### src/rtl/adc_spi_capture.sv
// Serial-ADC capture front end: shared adc_clk/adc_cs, one data line per channel, valid/ready out.
// Define ADC_SIGNED_EN to convert each captured word from offset binary to two's complement.
module adc_spi_capture #(
  parameter int unsigned DATA_BITS  = 12,
  parameter int unsigned LEAD_BITS  = 4,
  parameter int unsigned TRAIL_BITS = 0,
  parameter int unsigned CHANNELS   = 1,
  parameter int unsigned CLK_DIV    = 4,
  parameter int unsigned SAMPLE_DIV = 2500
) (
  input  logic                          clk,
  input  logic                          reset,
  input  logic                          enable,
  output logic                          adc_clk,
  output logic                          adc_cs,
  input  logic [CHANNELS-1:0]           adc_sd,
  output logic [CHANNELS*DATA_BITS-1:0] sample_data,
  output logic                          sample_valid,
  input  logic                          sample_ready,
  output logic                          overrun
);

  localparam int unsigned FRAME_BITS = LEAD_BITS + DATA_BITS + TRAIL_BITS;
  localparam int unsigned CntW       = $clog2(FRAME_BITS + 1);
  localparam int unsigned DivW       = $clog2(CLK_DIV + 1);
  localparam int unsigned TickW      = $clog2(SAMPLE_DIV + 1);

`ifdef ADC_SIGNED_EN
  localparam logic [DATA_BITS-1:0] SignFlip = DATA_BITS'(1) << (DATA_BITS - 1);
`else
  localparam logic [DATA_BITS-1:0] SignFlip = '0;
`endif
  localparam logic [CHANNELS*DATA_BITS-1:0] SignMask = {CHANNELS{SignFlip}};

  typedef enum logic [1:0] {StIdle, StConvert, StDone} state_e;

  state_e                              state_q, state_d;
  logic [TickW-1:0]                    tick_cnt_q;
  logic [DivW-1:0]                     div_q;
  logic                                adc_clk_q;
  logic [CntW-1:0]                     bit_cnt_q;
  logic [CHANNELS-1:0][DATA_BITS-1:0]  shift_q;
  logic [CHANNELS*DATA_BITS-1:0]       sample_data_q;
  logic                                sample_valid_q;
  logic                                overrun_q;

  logic            tick;
  logic            half_end;
  logic            rise;
  logic            last_bit;
  logic            capture;
  logic            load;
  logic            xfer;
  logic [CntW-1:0] rel_bit;

  assign tick     = (tick_cnt_q == TickW'(SAMPLE_DIV - 1));
  assign half_end = (div_q == DivW'(CLK_DIV - 1));
  assign rise     = (state_q == StConvert) && half_end && !adc_clk_q;
  assign last_bit = (bit_cnt_q == CntW'(FRAME_BITS - 1));
  // Wraps for leading bits, so a single compare selects the data window.
  assign rel_bit  = bit_cnt_q - CntW'(LEAD_BITS);
  assign capture  = (rel_bit < CntW'(DATA_BITS));
  assign xfer     = sample_valid_q && sample_ready;

  // FSM state register
  always_ff @(posedge clk or posedge reset) begin
    if (reset) begin
      state_q <= StIdle;
    end else begin
      state_q <= state_d;
    end
  end

  // FSM next state
  always_comb begin
    state_d = state_q;
    unique case (state_q)
      StIdle:    if (tick && enable) state_d = StConvert;
      StConvert: if (rise && last_bit) state_d = StDone;
      StDone:    state_d = StIdle;
      default:   state_d = StIdle;
    endcase
  end

  // FSM outputs
  always_comb begin
    adc_cs = 1'b1;
    load   = 1'b0;
    unique case (state_q)
      StConvert: adc_cs = 1'b0;
      StDone:    load   = 1'b1;
      default:   ;
    endcase
  end

  // Free-running sample-rate tick, independent of enable.
  always_ff @(posedge clk or posedge reset) begin
    if (reset) begin
      tick_cnt_q <= '0;
    end else if (tick) begin
      tick_cnt_q <= '0;
    end else begin
      tick_cnt_q <= tick_cnt_q + TickW'(1);
    end
  end

  // Serial clock generation and per-channel shift registers.
  always_ff @(posedge clk or posedge reset) begin
    if (reset) begin
      div_q     <= '0;
      adc_clk_q <= 1'b1;
      bit_cnt_q <= '0;
      shift_q   <= '0;
    end else if (state_q == StConvert) begin
      if (half_end) begin
        div_q     <= '0;
        adc_clk_q <= ~adc_clk_q;
      end else begin
        div_q <= div_q + DivW'(1);
      end
      if (rise) begin
        bit_cnt_q <= bit_cnt_q + CntW'(1);
        if (capture) begin
          for (int i = 0; i < int'(CHANNELS); i++) begin
            shift_q[i] <= (shift_q[i] << 1) | DATA_BITS'(adc_sd[i]);
          end
        end
      end
    end else begin
      div_q     <= '0;
      adc_clk_q <= 1'b1;
      bit_cnt_q <= '0;
    end
  end

  // Output register and handshake; a load always wins over a transfer.
  always_ff @(posedge clk or posedge reset) begin
    if (reset) begin
      sample_data_q  <= '0;
      sample_valid_q <= 1'b0;
      overrun_q      <= 1'b0;
    end else if (load) begin
      sample_data_q  <= shift_q ^ SignMask;
      sample_valid_q <= 1'b1;
      if (sample_valid_q && !sample_ready) overrun_q <= 1'b1;
    end else if (xfer) begin
      sample_valid_q <= 1'b0;
    end
  end

  assign adc_clk      = adc_clk_q;
  assign sample_data  = sample_data_q;
  assign sample_valid = sample_valid_q;
  assign overrun      = overrun_q;

endmodule

### config.mk
export PLATFORM = ihp-sg13g2
export DESIGN_NAME = adc_spi_capture
export DESIGN_NICKNAME = d
export VERILOG_FILES = /design/src/rtl/adc_spi_capture.sv
export SDC_FILE = /design/constraint.sdc
export NUM_CORES = 1
export LEC_CHECK = 0
export BUFFER_PORTS_ARGS = -buffer_cell sg13g2_buf_2
export CELL_PAD_IN_SITES_DETAIL_PLACEMENT = 1
export CELL_PAD_IN_SITES_GLOBAL_PLACEMENT = 2
export CORE_MARGIN = 22
export CORE_UTILIZATION = 45
export CTS_CLUSTER_DIAMETER = 30
export DETAILED_ROUTE_END_ITERATION = 7
export GPL_TIMING_DRIVEN = 0
export MAX_ROUTING_LAYER = Metal4
export PLACE_DENSITY = 0.89
export SYNTH_ARGS = -nofsm -noshare
export SYNTH_HDL_FRONTEND = slang
export SYNTH_SLANG_ARGS = --single-unit
### constraint.sdc
create_clock -name clk -period 2.35 [get_ports clk]
set_input_delay 0.235 -clock clk [delete_from_list [all_inputs] [get_ports clk]]
set_output_delay 0.235 -clock clk [all_outputs]
set_load 0.01 [all_outputs]
# ---- Yosys cells after proc, flatten, opt, wreduce, memory -nomap -nowiden
# Cells that the tools add are included.
dict set report totals {
  register_bits 49
  out_inout_bits 16
  wordCells 52
}
dict set report classes {
  n_bitwise 2
  add_sub_neg 4
  muxes 14
  reduce_logical 13
  eq_ne 9
  magnitude_cmp 1
}
# operator n
set ops {}
lappend ops {{12-bit by 1-bit adder with 12-bit output (second input constant)} 1}
lappend ops {{12-bit equality test (second input constant)} 1}
lappend ops {{12-bit 2-to-1 mux} 1}
lappend ops {{12-bit by 1-bit OR with 12-bit output} 1}
lappend ops {{5-bit 2-to-1 mux} 2}
lappend ops {{2-bit inequality test (second input constant)} 4}
lappend ops {{1-bit logical AND} 6}
lappend ops {{1-bit 2-to-1 mux} 6}
lappend ops {{3-bit 2-to-1 mux} 2}
lappend ops {{5-bit by 1-bit adder with 5-bit output (second input constant)} 1}
lappend ops {{5-bit by 4-bit equality test with 1-bit output (second input constant)} 1}
lappend ops {{5-bit by 4-bit less-than comparator with 1-bit output (second input constant)} 1}
lappend ops {{5-bit by 3-bit subtractor with 5-bit output (second input constant)} 1}
lappend ops {{2-bit 2-to-1 mux} 2}
lappend ops {{2-bit one-hot mux with 2 select lines} 1}
lappend ops {{2-bit AND reduction} 2}
lappend ops {{3-bit by 1-bit adder with 3-bit output (second input constant)} 1}
lappend ops {{3-bit by 2-bit equality test with 1-bit output (second input constant)} 1}
lappend ops {{3-bit AND reduction} 1}
lappend ops {{2-bit by 1-bit equality test with 1-bit output (second input constant)} 1}
lappend ops {{2-bit equality test (second input constant)} 1}
lappend ops {{1-bit logical NOT} 2}
lappend ops {{2-bit logical NOT} 1}
lappend ops {{2-bit nonzero test} 1}
lappend ops {{1-bit inverter} 1}

# ---- Depth between registers and ports, before layout
dict set report logic_depth {
  word_depth 6
  mapped_depth 6
  mapped_depth_nobuf 4
}

# ---- Worst setup path before layout
# Ideal clock, no wire load.
dict set report synth_timing {
  path_kind {register to register}
  startpoint {register tick_cnt_q[1]}
  endpoint {register tick_cnt_q[11]}
  n_path_buf 0
  arrival_time_ns 0.863
  setup_slack_ns 1.369
  required_time_ns 2.232
  path_stages_with_launch 5
  setup_ns 0.118
  path_cell_list {dfrbpq_1 -> nand4_1 -> nor4_2 -> nand3_1 -> mux2_1}
}
dict set report synth_via {
  elab_chain_len 2
}
# element line
set synth_rtl {}
lappend synth_rtl {{from (decl)} 38} ;# logic [TickW-1:0] tick_cnt_q;
lappend synth_rtl {{from (signal assigned)} 103} ;# tick_cnt_q <= tick_cnt_q + TickW'(1);
lappend synth_rtl {{12-bit by 1-bit adder with 12-bit output or 12-bit equality test (tied branches)} {103, 56}}
lappend synth_rtl {{12-bit 2-to-1 mux (*)} 100} ;# end else if (tick) begin
# Mark *: on every way between the ends. The rest lies on a longest branch, timed or not.
# A chain may end at the register's enable or synchronous reset.

# ---- Final worst setup path
dict set report layout_timing {
  startpoint {register div_q[0]}
  endpoint {register shift_q[3] (netlist name)}
}
dict set report layout_via {
  elab_chain_len 4
}
# element line
set layout_rtl {}
lappend layout_rtl {{from (decl)} 39} ;# logic [DivW-1:0] div_q;
lappend layout_rtl {{from (signal assigned)} 119} ;# div_q <= div_q + DivW'(1);
lappend layout_rtl {{3-bit by 2-bit equality test with 1-bit output} 57} ;# assign half_end = (div_q == DivW'(CLK_DIV - 1));
lappend layout_rtl {{1-bit logical AND (2 in a row)} 58} ;# assign rise = (state_q == StConvert) && half_end && !adc_clk_q;
lappend layout_rtl {{3-bit AND reduction (no source line)} n/a}
lappend layout_rtl {{to (signal, indexed assignment)} 125} ;# shift_q[i] <= (shift_q[i] << 1) | DATA_BITS'(adc_sd[i]);
lappend layout_rtl {{to (decl)} 42} ;# logic [CHANNELS-1:0][DATA_BITS-1:0] shift_q;
# No other way between the ends.

==> impl_summary.md <==
Outcome
The flow ran to the end, and the final reports show no timing, DRC or antenna violations.

Setup path
The data arrival time at the worst-slack endpoint is 1.41 ns. The setup path with the least slack is of type flip-flop to flip-flop. The critical path required time is 2.46 ns. The biggest fanout along the worst timing path is 8. The worst setup path is captured at a flip-flop. The startpoint identified for the worst register-to-register timing path is div_q[0]$_DFF_PP0_. The startpoint of the worst setup timing path is div_q[0]$_DFF_PP0_. The register-to-register path setup slack is 1.05 ns.

The worst setup path is launched from a flip-flop.

Synthesis
Yosys attributes the largest share of cell area to sg13g2_dfrbpq_1 (65%), sg13g2_mux2_1 (12%), sg13g2_xnor2_1 (5.1%), sg13g2_nor2_1 (2.8%), sg13g2_xor2_1 (1.6%). The most instantiated flip-flop cell in the synthesis netlist is sg13g2_dfrbpq_1. The cell with the most instances after synthesis is sg13g2_dfrbpq_1. The top-area cell type share of the netlist area is 0.650.

Of the synthesized area, sequential elements account for 0.650. For this run, the number of Yosys warnings is 1. The largest total area in the synthesized netlist belongs to sg13g2_dfrbpq_1. Synthesis inferred 49 register bits. The count of distinct cell types in the synthesized netlist is 25.

The netlist area before placement is 3690 um^2. In the synthesized netlist, the cells that appear most often are sg13g2_dfrbpq_1 (49), sg13g2_mux2_1 (25), sg13g2_nor2_1 (14), sg13g2_xnor2_1 (13), sg13g2_inv_1 (10). The synthesized instance count is 158.

Each instance of the synthesized netlist takes up on average 23.4 um^2. The number of nets handed over by synthesis was 163.

Clock tree
After clock tree synthesis, the clock-pin slew on the worst setup and hold paths is 0.05 ns. The TritonCTS clock tree is built. The post-cts repair resize count is 0. CTS saw 49 sinks. The clock insertion delay at the later pin of the skew report is 0.23 ns. Counting along the longest clock path gives a buffer depth of 2. The cell sitting at the root of the clock tree is a sg13g2_buf_4. Buffers inserted to repair hold after CTS numbered 0.

The number of clock buffers inserted by TritonCTS is 9. The H-tree was split into 3 levels. Buffers added to address setup during post-CTS repair amount to 0.

Power
For this design the static power due to leakage is 232 nW. Across the VDD grid, the largest voltage drop is 9.82 mV. The power per unit of standard cell area is 354 nW/um^2.

Timing
Hold timing on the final database bottoms out at a slack of 0.191 ns. The number of setup violations in the final report is 0. On the final layout, the worst clock skew is 0.00519 ns. Adding up every negative setup slack in the final design gives 0 ns. Dividing the final minimum period by the clock period gives 0.552. For the finished layout, the period the worst path requires is 1.30 ns.

The top achievable clock speed is 0.771 GHz. Headroom to the max-slew limit came out at 0.877. The count of pins over their slew limit came to 0.

The max-fanout violation count is 0. At the pin with the least slew margin, the transition time is 0.307 ns. Setup repair after global routing left no endpoint under its margin. The final count of hold timing violations is 0.

Global route
The final global-route overflow total is 0. In the global route stage, overall resource usage came out at 0.0616. Entering global routing, the biggest net connects 9 pins.

The initial antenna violation count was 0. The first global-routing pass estimated 8580 um of wire. The via count of the first global-routing pass is 1,339.

Floorplan
Measured along the x axis, the die boundary spans 135 um. In this run the vertical extent of the chip is 135 um. The area enclosed by the die boundary is 18,100 um^2.

Pin placement for this block handled 21 I/O pins. The flow inserted 0 tap cells. The starting density of the core is 0.471. In this run the standard cell core region covers 7850 um^2. The floorplan row count is 23.

Detailed routing
The iteration-0 DRC count of the detailed router is 48. The number of remaining DRC errors is 0. The routed length on Metal4 is 17 um. The aggregate routed wire length is 5360 um. In this run the remaining antenna-violating nets after routing total 0. The first TritonRoute pass finished after 4 iterations.

In the final routing, the length of wire on Metal2 measures 3280 um. The routed via count is 1,187. The routed wirelength normalized by instance count is 26.1 um. The routed length on Metal3 is 2060 um.

The via density per instance is 5.79.

Min path
The hold path startpoint is enable. The worst hold path belongs to the class primary input to flip-flop.

Finish
Relative to the synthesized area, the layout overhead comes to 11.6%. Fill cells in the final layout number 499. The total number of nets in the final design is 205. The fraction of layout instances using a drive strength above 1 is 0.166. The number of antenna diodes in the final layout is 0. The area of combinational cells with multiple inputs is 1190 um^2. Summing all flip-flop and latch instances after layout gives 2400 um^2.

Job
The max-cap check violation count is 0.

Placement
The HPWL after detailed placement is 4110 um. The count of buffers inserted at the top-level ports is 20. At the end of routability-driven placement, the weighted congestion stood at 0.584.
logic make-up (layout without fill, tap and decap cells):
family | after synthesis | count (layout) | share of synthesized area
flops | 49 | 49 | 0.650
simple gates | 49 | 49 | 0.122
compound gates | 4 | 4 | 0.0118
mux | 25 | 25 | 0.123
buf+inv | 14 | 61 | 0.0270
xor+xnor | 17 | 17 | 0.0668
per-layer routing:
metal / share of wire / vias up / track usage
Metal1: - / 663 / -
Metal2: 0.61 / 519 / 0.124
Metal3: 0.38 / 5 / 0.0611
Metal4: 0.0032 / 0 / 0
Metal5: 0 / - / -
final cells by class:
| cell class | count | share of cell area |
|---|---|---|
| Sequential cell | 49 | 0.582 |
| Multi-Input combinational cell | 95 | 0.289 |
| Timing Repair Buffer | 31 | 0.0634 |
| Clock buffer | 9 | 0.0317 |
| Inverter | 10 | 0.0132 |
| Buffer | 4 | 0.0110 |
| Clock inverter | 7 | 0.00924 |
registers in the layout (all words and copies together), names as in the netlist, 2 cells and up:
signal and flops:
state_q 2, tick_cnt_q 12, div_q 3, sample_data 12, shift_q 12, bit_cnt_q 5
report_power, final:
group	total, mW	internal, mW	switching, mW
combinational	0.0169	0.00483	0.0120
clock	0.333	0.150	0.183
sequential	1.11	1.11	0.00139
stage by stage:
stage                     area, um^2  power (mW)  std cells  worst slack [ns]   util
after detailed placement        3960        1.14        189              1.05  0.504
after floorplan                 3690        1.13        158              1.05      -
after CTS                       4120        1.47        205              1.02  0.526
after global placement          3880        1.14        178             0.743  0.494
final                           4120        1.46        205              1.05  0.526
after global routing            4120        1.50        205             0.911  0.526
path summary, 6_finish.rpt:
check / to / depth (start not counted)
max reg2reg: shift_q[3]$_DFFE_PP0P_ / 7
min reg2reg: state_q[0]$_DFFE_PP0P_ / 1
min in group asynchronous: tick_cnt_q[11]$_DFF_PP0_ / 3
min: state_q[0]$_DFFE_PP0P_ / 3
max in group asynchronous: sample_data[4]$_DFFE_PP0P_ / 5
max: shift_q[3]$_DFFE_PP0P_ / 7
cells in the final DEF, fill, tap and decap left out:
cell and instances:
sg13g2_buf_1 12, sg13g2_nor2_1 14, sg13g2_nand3_1 4, sg13g2_a21oi_1 2, sg13g2_mux2_1 25, sg13g2_or2_1 2, sg13g2_nor2b_1 2, sg13g2_and2_1 3
sg13g2_nor4_1 4, sg13g2_xor2_1 4, sg13g2_dfrbpq_1 49, sg13g2_buf_2 21, sg13g2_or4_1 1, sg13g2_a21o_1 2, sg13g2_nand4_1 2, sg13g2_nand2_1 7
sg13g2_nor2_2 1, sg13g2_xnor2_1 13, sg13g2_nor3_1 3, sg13g2_nor4_2 1, sg13g2_inv_1 17, sg13g2_nand2b_1 2, sg13g2_nand3b_1 2, sg13g2_and4_1 1
sg13g2_buf_4 11
critical path, stage by stage (launching register included):
cell and delay (ns):
sg13g2_dfrbpq_1 0.22, sg13g2_nand3b_1 0.11, sg13g2_buf_4 0.11, sg13g2_nor2_2 0.07, sg13g2_nand3_1 0.17, sg13g2_buf_4 0.13, sg13g2_buf_1 0.19, sg13g2_mux2_1 0.18
(Power assumes the default switching activity.)
